## src/rtl/core_pkg.sv

```systemverilog
// Shared definitions for the RV32 core front end: bus widths, APB transfer
// states and reset defaults.
package core_pkg;

    localparam int          XLEN       = 32;
    localparam logic [31:0] RESET_PC   = 32'h0000_0000;
    localparam logic [3:0]  DSIZE_WORD = 4'b1111;

    typedef enum logic [1:0] {
        IDLE,
        SETUP,
        ACCESS
    } apb_state_e;

endpackage

```

## src/rtl/fetch_queue.sv

```systemverilog
// Prefetch queue: circular buffer with one extra pointer bit that tells full
// from empty. A flush empties it and overrides any push or pop in that cycle.
module fetch_queue #(
    parameter int WIDTH = 64,
    parameter int DEPTH = 4
) (
    input  logic                   clk,
    input  logic                   rst_n,
    input  logic                   flush_i,
    input  logic                   push_i,
    input  logic [WIDTH-1:0]       data_i,
    input  logic                   pop_i,
    output logic [WIDTH-1:0]       data_o,
    output logic                   full_o,
    output logic                   empty_o,
    output logic [$clog2(DEPTH):0] count_o
);

    localparam int AW = $clog2(DEPTH);

    logic [AW:0]      wr_ptr_q, wr_ptr_d;
    logic [AW:0]      rd_ptr_q, rd_ptr_d;
    logic [WIDTH-1:0] mem_q [DEPTH];
    logic             do_push;
    logic             do_pop;

    assign empty_o = (wr_ptr_q == rd_ptr_q);
    assign full_o  = (wr_ptr_q[AW] != rd_ptr_q[AW]) &&
                     (wr_ptr_q[AW-1:0] == rd_ptr_q[AW-1:0]);
    assign count_o = wr_ptr_q - rd_ptr_q;
    assign data_o  = mem_q[rd_ptr_q[AW-1:0]];

    // A pop in the same cycle frees the slot, so a push into a full queue lands.
    assign do_pop  = pop_i && !empty_o;
    assign do_push = push_i && (!full_o || do_pop);

    // NOTE: every always_comb output gets a default first, otherwise a latch is inferred.
    always_comb begin
        wr_ptr_d = wr_ptr_q;
        rd_ptr_d = rd_ptr_q;
        if (flush_i) begin
            wr_ptr_d = '0;
            rd_ptr_d = '0;
        end else begin
            if (do_push) wr_ptr_d = wr_ptr_q + 1'b1;
            if (do_pop)  rd_ptr_d = rd_ptr_q + 1'b1;
        end
    end

    // NOTE: state registers use non-blocking assignments so all flops update together.
    always_ff @(posedge clk or negedge rst_n) begin
        if (!rst_n) begin
            wr_ptr_q <= '0;
            rd_ptr_q <= '0;
        end else begin
            wr_ptr_q <= wr_ptr_d;
            rd_ptr_q <= rd_ptr_d;
        end
    end

    // NOTE: storage is not reset; the pointers alone decide which entries are valid.
    always_ff @(posedge clk) begin
        if (do_push && !flush_i) mem_q[wr_ptr_q[AW-1:0]] <= data_i;
    end

endmodule

```

## src/rtl/fetch_unit.sv

```systemverilog
// Instruction-fetch front end: owns the fetch PC, reads words over APB one
// transfer at a time and queues {instr, pc} for the decode/execute sequencer.
module fetch_unit #(
    parameter int              XLEN     = core_pkg::XLEN,
    parameter int              DEPTH    = 4,
    parameter logic [XLEN-1:0] RESET_PC = XLEN'(core_pkg::RESET_PC)
) (
    input  logic            clk,
    input  logic            rts_n,
    input  logic            redir_valid,
    input  logic [XLEN-1:0] redir_pc,
    input  logic            halt_req,
    output logic            inst_valid,
    input  logic            inst_ready,
    output logic [XLEN-1:0] inst_data,
    output logic [XLEN-1:0] inst_pc,
    output logic            fault,
    output logic [XLEN-1:0] fault_pc,
    output logic [XLEN-1:0] apb_addr,
    output logic            apb_sel,
    output logic            apb_en,
    output logic            apb_wr,
    output logic [3:0]      apb_dsize,
    input  logic [XLEN-1:0] apb_rdata,
    input  logic            apb_ready,
    input  logic            apb_err
);

    import core_pkg::*;

    localparam int CW = $clog2(DEPTH) + 1;

    apb_state_e        state_q, state_d;
    logic [XLEN-1:0]   fetch_pc_q, fetch_pc_d;
    logic [XLEN-1:0]   addr_q, addr_d;
    logic [XLEN-1:0]   fault_pc_q, fault_pc_d;
    logic              fault_q, fault_d;
    logic              squash_q, squash_d;

    logic              q_push;
    logic              q_pop;
    logic              q_full;
    logic              q_empty;
    logic [CW-1:0]     q_count;
    logic [CW-1:0]     count_next;
    logic [2*XLEN-1:0] q_rdata;
    logic              xfer_done;
    logic              squashed;
    logic              can_issue;

    assign xfer_done = (state_q == ACCESS) && apb_ready;
    // A redirect arriving with the response squashes it just like an earlier one.
    assign squashed  = squash_q || redir_valid;
    assign q_pop     = !q_empty && inst_ready;

    always_comb begin
        state_d    = state_q;
        fetch_pc_d = fetch_pc_q;
        addr_d     = addr_q;
        fault_d    = fault_q;
        fault_pc_d = fault_pc_q;
        squash_d   = squash_q;
        q_push     = 1'b0;

        if (xfer_done) begin
            squash_d = 1'b0;
            if (!squashed) begin
                if (apb_err) begin
                    fault_d    = 1'b1;
                    fault_pc_d = addr_q;
                end else begin
                    q_push     = 1'b1;
                    fetch_pc_d = fetch_pc_q + XLEN'(4);
                end
            end
        end else if (redir_valid && state_q != IDLE) begin
            squash_d = 1'b1;
        end

        if (redir_valid) fetch_pc_d = redir_pc & ~XLEN'(3);

        // Occupancy after this edge; at most one read is ever outstanding.
        count_next = redir_valid ? '0 : q_count + CW'(q_push) - CW'(q_pop);
        can_issue  = !fault_d && !halt_req && (count_next < CW'(DEPTH));

        unique case (state_q)
            IDLE: begin
                if (can_issue) begin
                    state_d = SETUP;
                    addr_d  = fetch_pc_d;
                end
            end
            SETUP: state_d = ACCESS;
            ACCESS: begin
                if (apb_ready) begin
                    if (can_issue) begin
                        state_d = SETUP;
                        addr_d  = fetch_pc_d;
                    end else begin
                        state_d = IDLE;
                    end
                end
            end
            default: state_d = IDLE;
        endcase
    end

    always_ff @(posedge clk or negedge rts_n) begin
        if (!rts_n) begin
            state_q    <= IDLE;
            fetch_pc_q <= RESET_PC;
            addr_q     <= '0;
            fault_q    <= 1'b0;
            fault_pc_q <= '0;
            squash_q   <= 1'b0;
        end else begin
            state_q    <= state_d;
            fetch_pc_q <= fetch_pc_d;
            addr_q     <= addr_d;
            fault_q    <= fault_d;
            fault_pc_q <= fault_pc_d;
            squash_q   <= squash_d;
        end
    end

    fetch_queue #(
        .WIDTH (2 * XLEN),
        .DEPTH (DEPTH)
    ) u_queue (
        .clk     (clk),
        .rst_n   (rts_n),
        .flush_i (redir_valid),
        .push_i  (q_push),
        .data_i  ({apb_rdata, addr_q}),
        .pop_i   (q_pop),
        .data_o  (q_rdata),
        .full_o  (q_full),
        .empty_o (q_empty),
        .count_o (q_count)
    );

    logic unused_q_full;
    assign unused_q_full = q_full;

    assign inst_valid = !q_empty;
    assign inst_data  = q_rdata[2*XLEN-1:XLEN];
    assign inst_pc    = q_rdata[XLEN-1:0];
    assign fault      = fault_q;
    assign fault_pc   = fault_pc_q;
    assign apb_addr   = addr_q;
    assign apb_sel    = (state_q != IDLE);
    assign apb_en     = (state_q == ACCESS);
    assign apb_wr     = 1'b0;
    assign apb_dsize  = DSIZE_WORD;

endmodule
```

## config.mk

```make
export PLATFORM = ihp-sg13g2
export DESIGN_NAME = fetch_unit
export DESIGN_NICKNAME = d
export VERILOG_FILES = /design/src/rtl/core_pkg.sv /design/src/rtl/fetch_queue.sv /design/src/rtl/fetch_unit.sv
export SDC_FILE = /design/constraint.sdc
export NUM_CORES = 1
export LEC_CHECK = 0
export BUFFER_PORTS_ARGS = -buffer_cell sg13g2_buf_2
export CAP_MARGIN = 20
export CORE_MARGIN = 20
export CORE_UTILIZATION = 45
export DETAILED_ROUTE_END_ITERATION = 7
export PLACE_DENSITY = 0.66
export SLEW_MARGIN = 20
export SYNTH_ARGS = -nofsm -noshare
export SYNTH_HDL_FRONTEND = slang
export SYNTH_SLANG_ARGS = --single-unit
```

## constraint.sdc

```tcl
create_clock -name clk -period 1.9 [get_ports clk]
set_input_delay 0.38 -clock clk [delete_from_list [all_inputs] [get_ports clk]]
set_output_delay 0.38 -clock clk [all_outputs]
set_load 0.05 [all_outputs]
```

==> results of run 1 <==
==> power by group <==
group	internal, W	total, W	switching [W]
logic	0.00167	0.00419	0.00252
clock network	0.00407	0.00624	0.00217
registers	0.0118	0.0125	0.000707
==> logic make-up (layout without fill, tap and decap cells) <==
group,count (synthesis),count (layout)
simple gates,146,146
mux,385,385
buf+inv,92,411
flops,362,362
xor+xnor,36,36
other cells,2,261
compound gates,44,44
==> stage by stage <==
stage	setup WS [ns]	area [µm²]	util	total power (W)	hold slack, ns
after floorplan	-0.05610	31040	-	0.01540	0.2650
after global placement	-0.1125	33460	0.5283	0.01680	0.2807
after detailed placement	-0.1191	33460	0.5283	0.01685	0.2849
after CTS	0.02458	35910	0.5668	0.02311	0.2094
after global routing	0.01231	35990	0.5682	0.02366	0.2083
final	0.1518	35990	0.5682	0.02294	0.2516
==> layout make-up <==
type / count / area, µm² / area share
multi-input combinational: 611 / 10550 / 0.2931
tie: 261 / 1894 / 0.05263
clock buffer: 58 / 2435 / 0.06765
sequential: 362 / 17730 / 0.4927
inverter: 11 / 59.88 / 0.001664
timing repair buffer: 342 / 3320 / 0.09225
==> routing by layer <==
metal	vias up	global-route usage	wire, µm
Metal5	-	0	21
Metal4	5	0	326
Metal2	4289	0.1858	27950
Metal3	60	0.1335	24210
Metal1	5136	-	-
==> cell usage after synthesis (3+ instances only) <==
master / count
nand2_1: 47
nand4_1: 18
nor2_1: 18
nor3_1: 5
and3_1: 5
a21o_1: 3
buf_1: 58
a22oi_1: 4
inv_1: 11
a21oi_1: 3
nand3_1: 21
and4_1: 4
or2_1: 7
o21ai_1: 34
nor4_1: 3
and2_1: 5
buf_2: 13
mux4_1: 64
dfrbpq_1: 362
xnor2_1: 12
buf_8: 7
nand2b_1: 4
xor2_1: 24
mux2_1: 320
==> worst paths after layout <==
kind | from | to | slack, ns | depth (start not counted)
worst max-delay path | u_queue.rd_ptr_q[0]$_DFFE_PN0P_ | inst_pc[24] | 0.15 | 4
worst min-delay path | redir_pc[11] | fetch_pc_q[11]$_DFF_PN0_ | 0.25 | 3
min in group asynchronous | rts_n | fault_pc[15]$_DFFE_PN0P_ | 0.46 | 2
max in group asynchronous | rts_n | fault_pc[8]$_DFFE_PN0P_ | 1.03 | 3
worst min register to register | fetch_pc_q[0]$_DFF_PN0_ | fetch_pc_q[0]$_DFF_PN0_ | 0.29 | 1
worst max register to register | fetch_pc_q[12]$_DFF_PN0_ | apb_addr[30]$_DFFE_PN0P_ | 0.19 | 9
==> repair_timing <==
item / CTS / global route
gates cloned: 0 / 0
setup buffers: 0 / 5
hold buffers: 0 / 0
pin swaps: 0 / 2
endpoints found under the setup margin: 8 / 73
gates resized for setup: 3 / 9
==> worst max-delay path: stages, from the launching register on <==
cell and delay, ns:
dfrbpq_1 0.24, buf_4 0.20, buf_4 0.20, mux4_1 0.26
buf_2 0.14
==> flip-flops by register name, indices dropped and copies added (netlist names) <==
register          flops
state_q               2
u_queue.wr_ptr_q      3
apb_addr             32
fault_pc             32
u_queue.rd_ptr_q      3
fetch_pc_q           32
u_queue.mem_q       256
fault                 1
squash_q              1
==> flow_summary_export.csv, run 1 <==
group,metric,value,unit
cells_and_area,fillers,3098,
grt,grt_pass1_vias,10800,
sta,tightest_slew,0.2870,ns
worst_hold_path,hold_class,"in2reg",
critical_path,arrival,1.37,ns
floorplan,dieArea,86590,µm²
synth,synth.avg_cell_area,27.27,µm²
cts,cts_buffer_depth,3,
cells_and_area,final_nets,1715,
grt,grt_max_degree,9,
cells_and_area,final_common_cell,"dfrbpq_1",
synth,ys_warn_count,1,
synth,synth-simple-area-share,0.04584,
synth,ys_types,35,
grt,grt.total_usage,0.07859,
synth,synth_area_leaders,"dfrbpq_1 (61%), mux2_1 (20%), mux4_1 (8.4%)",
synth,synthesis.area,29090,µm²
floorplan,start_util,0.4593,
sta,skew,0.01097,ns
grt,global_route.overflow_total,0,
cells_and_area,antenna_cells,0,
synth,yosysTopAreaCell,"dfrbpq_1",
cells_and_area,layout-drive-gt1-share,0.1982,
sta,grt_setup_unrepaired,"false",
run,drv_cap,0,
floorplan,coreArea,63350,µm²
grt,grt_pass1_wl,79.34,mm
synth,synth-xor-area-share,0.01796,
detailed_routing,drtPass1Iterations,4,
sta,slew_viol_final,0,
cts,cts.clk_slew.worst_paths,0.03,ns
synth,synthFlopType,"dfrbpq_1",
synth,ys_seq_area_frac,0.6095,
critical_path,cp_max_fo,8,
detailed_routing,routed_wl,52.50,mm
sta,drv_fanout,0,
sta,finalSetupViolCount,0,
critical_path,start_kind,"register",
cts,cts_made_buffers,55,
cts,cts_tree,"built",
critical_path,cp_data_required_time,1.52,ns
placed_design,place_congestion,0.5296,
pwr,power.leakage,1980,nW
sta,final-hold-violation-count,0,
cells_and_area,finalNonFillerCells,1645,
sta,clock.fmax,572.0,MHz
sta,min_period_over_period,0.9201,
sta,finalCriticalPeriod,1.748,ns
synth,synth_cells,1067,
synth,yosysTopAreaCellShare,0.6095,
sta,slew_headroom,0.8855,
detailed_routing,vias,9490,
synth,synth-seq-cells,362,
synth,synth-compound-area-share,0.01434,
floorplan,die_w,294.3,µm
synth,synth_comb_area_leader,"multiplexers",
floorplan,die_y,294.3,µm
critical_path,setup.worst_path.class,"reg2out",
pwr,power.density,637.3,nW/µm²
detailed_routing,drc,0,
critical_path,crit_path_end_kind,"primary output",
placed_design,portBuffers,200,
cts,htreeDepth,3,
cts,clk_latency,0.32,ns
detailed_routing,drtIter0Drc,395,
sta,fin_tns_setup,0,ns
floorplan,tap-cell-count,0,
cells_and_area,final_cell_mix,"dfrbpq_1 (362), mux2_1 (320), tiehi (260), buf_2 (224), buf_1 (79)",
cells_and_area,syn2layout_area_growth,23.71,%
floorplan,rows,66,
placed_design,dp.cells,1582,
synth,muxShareOfSynthArea,0.2841,
cts,cts_num_sinks,362,
grt,antenna_found_initial,0,
cts,cts.root.buffer_cell,"buf_8",
detailed_routing,postRouteAntennaNets,0,
detailed_routing,viasPerCell,5.769,
floorplan,pin_count,208,
placed_design,hpwl,40.30,mm
run_status,outcome,"finished, final reports clean",
detailed_routing,routedWlPerCell,31.92,µm
pwr,ir_worst_vdd,0.006584,V
Note: power is estimated with default switching activity, not from simulation.
==> run 2, diff against run 1 <==
--- a/config.mk
+++ b/config.mk
@@ -13,2 +13,3 @@
 export PLACE_DENSITY = 0.66
+export RECOVER_POWER = 50
 export SLEW_MARGIN = 20
--- a/constraint.sdc
+++ b/constraint.sdc
@@ -3,2 +3,2 @@
 set_output_delay 0.38 -clock clk [all_outputs]
-set_load 0.05 [all_outputs]
+set_load 0.1 [all_outputs]
==> flow_summary_export.csv, run 2 (synthesis results as in run 1) <==
group,metric,value,unit
run_status,outcome,"finished, final reports clean",
sta,hold_ws,0.2548,ns
cells_and_area,final_common_cell,"dfrbpq_1",
floorplan,coreArea,63350,µm²
detailed_routing,postRouteAntennaNets,0,
grt,antenna_found_initial,0,
cts,cts.root.buffer_cell,"buf_8",
critical_path,cp_data_required_time,2.09,ns
sta,drv_fanout,0,
cts,cts_num_sinks,362,
pwr,p_int,0.01833,W
sta,fin_ws,0.07666,ns
critical_path,start_kind,"register",
critical_path,reg2reg_to,"u_queue.mem_q[0][13]$_DFFE_PP_",
cells_and_area,final_cell_mix,"dfrbpq_1 (361), mux2_1 (320), tiehi (260), buf_1 (137), buf_2 (113)",
critical_path,setup.worst_path.class,"reg2reg",
cts,cts_setup_buffers,0,
floorplan,tap-cell-count,0,
pwr,seq_power_share,0.487,
sta,slew_headroom,0.8134,
grt,grt_pass1_wl,79.63,mm
pwr,power.switching,0.007300,W
sta,slew_viol_final,0,
floorplan,die_y,294.3,µm
detailed_routing,drtIter0Drc,384,
critical_path,critPathTopFamily,"simple AND/OR/NAND/NOR gates",
cells_and_area,fin_area,37160,µm²
pwr,ir_worst_vdd,0.009856,V
run,drv_cap,0,
cts,cts_made_buffers,55,
grt,grt_max_degree,9,
sta,finalCriticalPeriod,1.823,ns
grt,global_route.overflow_total,0,
pwr,comb_power_share,0.270,
sta,clock.fmax,548.4,MHz
worst_hold_path,holdPathStages,3,
cells_and_area,antenna_cells,0,
floorplan,dieArea,86590,µm²
grt,grt_pass1_vias,10660,
pwr,p_sw_frac,0.2848,
critical_path,r2r_start,"state_q[0]$_DFFE_PN0P_",
placed_design,portBuffers,200,
critical_path,arrival,2.01,ns
placed_design,hpwl,40.32,mm
detailed_routing,routedWlPerCell,32.34,µm
floorplan,die_w,294.3,µm
critical_path,r2r_cells,7,
detailed_routing,vias,9439,
grt,grt.total_usage,0.07908,
pwr,power_frac_clock,0.243,
detailed_routing,drc,0,
cells_and_area,final_nets,1704,
cells_and_area,largest_reg_flops,256,
sta,finalSetupViolCount,0,
cts,htreeDepth,3,
sta,skew,0.008917,ns
floorplan,rows,66,
sta,min_period_over_period,0.9597,
critical_path,timing.critical_path.mode_cell,"buf_1",
cells_and_area,fillers,3061,
detailed_routing,viasPerCell,5.777,
detailed_routing,drtPass1Iterations,4,
critical_path,cp_max_fo,8,
placed_design,place_congestion,0.5255,
cts,cts.clk_slew.worst_paths,0.03,ns
critical_path,critPathSlowestCell,"nor4_1",
worst_hold_path,holdCritStartpoint,"redir_pc[27]",
placed_design,placedInstanceArea,34780,µm²
cts,cts_buffer_depth,3,
cells_and_area,layout-drive-gt1-share,0.1573,
pwr,power.density,689.9,nW/µm²
floorplan,pin_count,208,
sta,grt_setup_unrepaired,"true",
critical_path,cp_cell_sequence,"nand3b_1, buf_1, or2_1, nor4_1, buf_1, buf_2, mux2_1",
worst_hold_path,holdPathEnd,"fetch_pc_q[27]$_DFF_PN0_",
sta,tightest_slew,0.4680,ns
critical_path,max_stage_delay,0.31,ns
worst_hold_path,hold_class,"in2reg",
critical_path,crit_buf_inv,3,
cts,cts_tree,"built",
sta,final-hold-violation-count,0,
pwr,power.leakage,1935,nW
placed_design,pre_cts_ws,-0.1061,ns
detailed_routing,routed_wl,52.84,mm
critical_path,crit_path_end_kind,"register",
critical_path,rrSetupSlack,0.08,ns
cts,clk_latency,0.32,ns
floorplan,start_util,0.4593,
cells_and_area,syn2layout_area_growth,27.71,%
## run 2: cell count changes in the layout (fill, tap and decap cells not counted), sizes merged
cell / change
buf: -11
## run 2: metrics by stage
step           total power [W]    util  setup TNS, ns  std cells
2_1_floorplan          0.01718       -         -16.90       1326
3_3_place_gp           0.01961  0.5490         -7.754       1576
3_5_place_dp           0.01966  0.5490         -8.195       1576
4_1_cts                0.02591  0.5885              0       1634
5_1_grt                0.02634  0.5866        -0.1596       1634
6_report               0.02563  0.5866              0       1634
## run 2: timing repair
| action | in CTS | in global routing |
|---|---|---|
| hold endpoints to repair | 0 | 0 |
| endpoints found under the setup margin | 49 | 51 |
| hold buffers | 0 | 0 |
| gates resized for setup | 17 | 13 |
## run 2: worst max path at each step
| stage | startpoint | to | slack, ns | cells past startpoint |
|---|---|---|---|---|
| after floorplan | u_queue.wr_ptr_q[1]$_DFFE_PN0P_ | apb_addr[10]$_DFFE_PN0P_ | -0.53 | 11 |
| after global placement | apb_ready | u_queue.mem_q[2][9]$_DFFE_PP_ | -0.10 | 9 |
| after detailed placement | apb_ready | u_queue.mem_q[0][28]$_DFFE_PP_ | -0.11 | 8 |
| after CTS | u_queue.rd_ptr_q[0]$_DFFE_PN0P_ | inst_pc[5] | 0.003 | 4 |
| after global routing | u_queue.rd_ptr_q[0]$_DFFE_PN0P_ | inst_pc[17] | -0.02 | 4 |
| final | state_q[0]$_DFFE_PN0P_ | u_queue.mem_q[0][13]$_DFFE_PP_ | 0.08 | 7 |
## run 2: cell type report
cell class,instances,area (µm²),share of cell area
Sequential cell,362,17740,0.4773
Timing Repair Buffer,331,4494,0.1210
Tie cell,261,1894,0.05098
Multi-Input combinational cell,611,10540,0.2836
Clock buffer,58,2435,0.06553
Inverter,11,59.88,0.001611
## run 2: power groups by stage
stage / Clock [W] / Combinational [W] / Sequential, W
after floorplan: 0 / 0.00313 / 0.0140
after global placement: 0 / 0.00704 / 0.0126
after detailed placement: 0 / 0.00706 / 0.0126
after CTS: 0.00630 / 0.00709 / 0.0125
after global routing: 0.00656 / 0.00717 / 0.0126
final: 0.00623 / 0.00692 / 0.0125
## run 2: layer usage
metal   track usage  routed length (µm)  vias to the layer above
Metal3       0.1310               23740                       81
Metal5            0                   0                        -
Metal1            -                   -                     5123
Metal4    0.0005477                 609                        0
Metal2       0.1906               28490                     4235
## run 2: worst register-to-register path: stages (launching register included)
cell and delay (ns):
dfrbpq_1 0.21, nand3b_1 0.19, buf_1 0.14, or2_1 0.18, nor4_1 0.31, buf_1 0.23
buf_2 0.23, mux2_1 0.21
==> run 3, diff against run 2 <==
Settings changed: ABC_AREA from default to 1.
==> flow_summary_export.csv, run 3 <==
group,metric,value,unit
critical_path,rrSetupSlack,0.07,ns
cells_and_area,largest_reg_flops,256,
floorplan,die_y,297.9,µm
cells_and_area,final_nets,2571,
placed_design,place_congestion,0.5398,
detailed_routing,drtPass1Iterations,4,
synth,ys_seq_area_frac,0.5925,
critical_path,cp_data_required_time,2.10,ns
synth,synth_comb_area_leader,"simple AND/OR/NAND/NOR gates",
floorplan,rows,67,
cts,cts_tree,"built",
placed_design,pre_cts_ws,-0.1479,ns
pwr,power.leakage,1861,nW
cts,htreeDepth,3,
synth,synth_cells,1816,
floorplan,coreArea,65160,µm²
synth,synth-seq-cells,362,
critical_path,crit_path_end_kind,"register",
sta,tightest_slew,0.3411,ns
synth,synthFlopType,"dfrbpq_1",
cells_and_area,finalNonFillerCells,2501,
cells_and_area,layout-drive-gt1-share,0.1827,
cells_and_area,post-route-util,0.6185,
critical_path,cp_max_fo,6,
run,drv_cap,0,
sta,final-hold-violation-count,0,
sta,finalCriticalPeriod,1.834,ns
sta,hold_ws,0.2520,ns
sta,min_period_over_period,0.9652,
synth,yosysTopAreaCell,"dfrbpq_1",
worst_hold_path,holdPathEnd,"fetch_pc_q[30]$_DFF_PN0_",
cts,clk_latency,0.32,ns
critical_path,r2r_start,"state_q[0]$_DFFE_PN0P_",
grt,grt_pass1_wl,97.47,mm
synth,ys_warn_count,1,
cts,cts_num_sinks,362,
run_status,outcome,"finished, final reports clean",
grt,grt.busiest_layer,"Metal2",
synth,yosys-top-cells-count,"nand2_1 (463), dfrbpq_1 (362), o21ai_1 (306)",
cts,cts.root.buffer_cell,"buf_8",
pwr,power.density,651.7,nW/µm²
sta,fin_ws,0.06616,ns
critical_path,start_kind,"register",
critical_path,arrival,2.04,ns
cts,cts_made_buffers,55,
synth,ys_types,30,
grt,antenna_found_initial,0,
sta,finalSetupViolCount,0,
floorplan,start_util,0.4594,
cells_and_area,antenna_cells,0,
detailed_routing,routed_wl,63.47,mm
sta,skew,0.01234,ns
sta,slew_headroom,0.8639,
worst_hold_path,hold_class,"in2reg",
critical_path,r2r_cells,17,
sta,slew_viol_final,0,
grt,grt_use_metal4,0.002455,
floorplan,pin_count,208,
synth,synth_area_leaders,"dfrbpq_1 (59%), nand2_1 (11%), o21ai_1 (9.3%)",
cts,cts_buffer_depth,3,
critical_path,reg2reg_to,"apb_addr[29]$_DFFE_PN0P_",
critical_path,setup.worst_path.class,"reg2reg",
floorplan,dieArea,88750,µm²
floorplan,die_w,297.9,µm
grt,grt_pass1_vias,14380,
synth,synth_most_common_cell,"nand2_1",
detailed_routing,viasPerCell,5.589,
sta,clock.fmax,545.3,MHz
cells_and_area,fillers,3298,
detailed_routing,vias,13980,
sta,drv_fanout,0,
synth,synth-compound-area-share,0.1647,
pwr,ir_worst_vdd,0.01593,V
synth,synth-simple-area-share,0.1775,
placed_design,hpwl,49.04,mm
detailed_routing,postRouteAntennaNets,0,
sta,grt_setup_unrepaired,"true",
grt,global_route.overflow_total,0,
cells_and_area,final_common_cell,"nand2_1",
grt,grt.total_usage,0.09119,
detailed_routing,drc,0,
cells_and_area,final_cell_mix,"nand2_1 (461), dfrbpq_1 (359), o21ai_1 (306), tiehi (260), buf_1 (194)",
cells_and_area,syn2layout_area_growth,34.63,%
cells_and_area,fin_area,40300,µm²
placed_design,dp.cells,2415,
grt,grt_max_degree,9,
cts,cts.clk_slew.worst_paths,0.03,ns
synth,yosysTopAreaCellShare,0.5925,
placed_design,portBuffers,200,
detailed_routing,routedWlPerCell,25.38,µm
placed_design,placedInstanceArea,37360,µm²
grt,use_metal2,0.2205,
worst_hold_path,holdCritStartpoint,"redir_pc[30]",
grt,grt_use_metal3,0.1492,
synth,synth-xor-area-share,0.008729,
synth,muxShareOfSynthArea,0,
synth,synth.avg_cell_area,16.48,µm²
detailed_routing,drtIter0Drc,702,
synth,synthesis.area,29930,µm²
floorplan,tap-cell-count,0,
worst_hold_path,holdPathStages,3,
## run 3: logic make-up after synthesis
family / Yosys count
AND/OR/NAND/NOR: 666
AO/OA/AOI/OAI: 527
flip-flops: 362
buffers and inverters: 241
XOR/XNOR: 18
other: 2
## run 3: how the worst max path moves through the flow
stage	startpoint	to	slack, ns	depth (start not counted)
2_1_floorplan	u_queue.wr_ptr_q[1]$_DFFE_PN0P_	apb_addr[10]$_DFFE_PN0P_	-0.38	18
3_3_place_gp	apb_ready	apb_addr[20]$_DFFE_PN0P_	-0.05	17
3_5_place_dp	apb_ready	apb_addr[19]$_DFFE_PN0P_	-0.15	15
4_1_cts	u_queue.rd_ptr_q[0]$_DFFE_PN0P_	inst_data[16]	0.0007	7
5_1_grt	state_q[0]$_DFFE_PN0P_	apb_addr[15]$_DFFE_PN0P_	-0.05	13
6_report	state_q[0]$_DFFE_PN0P_	apb_addr[29]$_DFFE_PN0P_	0.07	17
## run 3: layout make-up
class | instances | area, µm² | share of cell area
multi-input combinational | 1211 | 10540 | 0.2615
sequential | 362 | 17740 | 0.4402
inverter | 105 | 580.6 | 0.01441
clock buffer | 58 | 2435 | 0.06042
timing repair buffer | 504 | 7111 | 0.1764
tie | 261 | 1894 | 0.04700
## run 3: through the flow
step           total power (W)  TNS [ns]
3_3_place_gp           0.01996    -1.198
3_5_place_dp           0.02002    -4.683
6_report               0.02626         0
2_1_floorplan          0.01673    -12.27
4_1_cts                0.02631         0
5_1_grt                0.02703   -0.3724
## run 3: critical path, stage by stage, from the launching register on
cell and delay [ns]:
dfrbpq_2 0.19, inv_2 0.04, nand3_1 0.11, nor3_2 0.14
nand2_2 0.11, buf_8 0.10, nor2_2 0.14, buf_1 0.11
nand4_1 0.08, buf_2 0.11, nor3_2 0.13, buf_2 0.12
buf_1 0.07, a21oi_1 0.06, nand2_1 0.04, o21ai_1 0.08
nand3_1 0.07, nand2_2 0.05
## run 3: layer usage
layer	part of all wire	vias to the layer above	wire, µm
Metal1	-	7422	-
Metal2	0.53	6355	33820
Metal3	0.45	202	28480
Metal4	0.018	0	1166
Metal5	0	-	0
## run 3: power by group
part / total (W) / switching, W / internal, W
combinational: 0.00779 / 0.00508 / 0.00271
clock: 0.00629 / 0.00222 / 0.00407
sequential: 0.0122 / 0.000466 / 0.0117
## run 3: repair_timing
item	CTS	global route
cloned	0	0
setup endpoints to repair	76	133
pin swaps	15	37
resized for setup	30	45
setup buffers	3	26
hold buffers	0	0
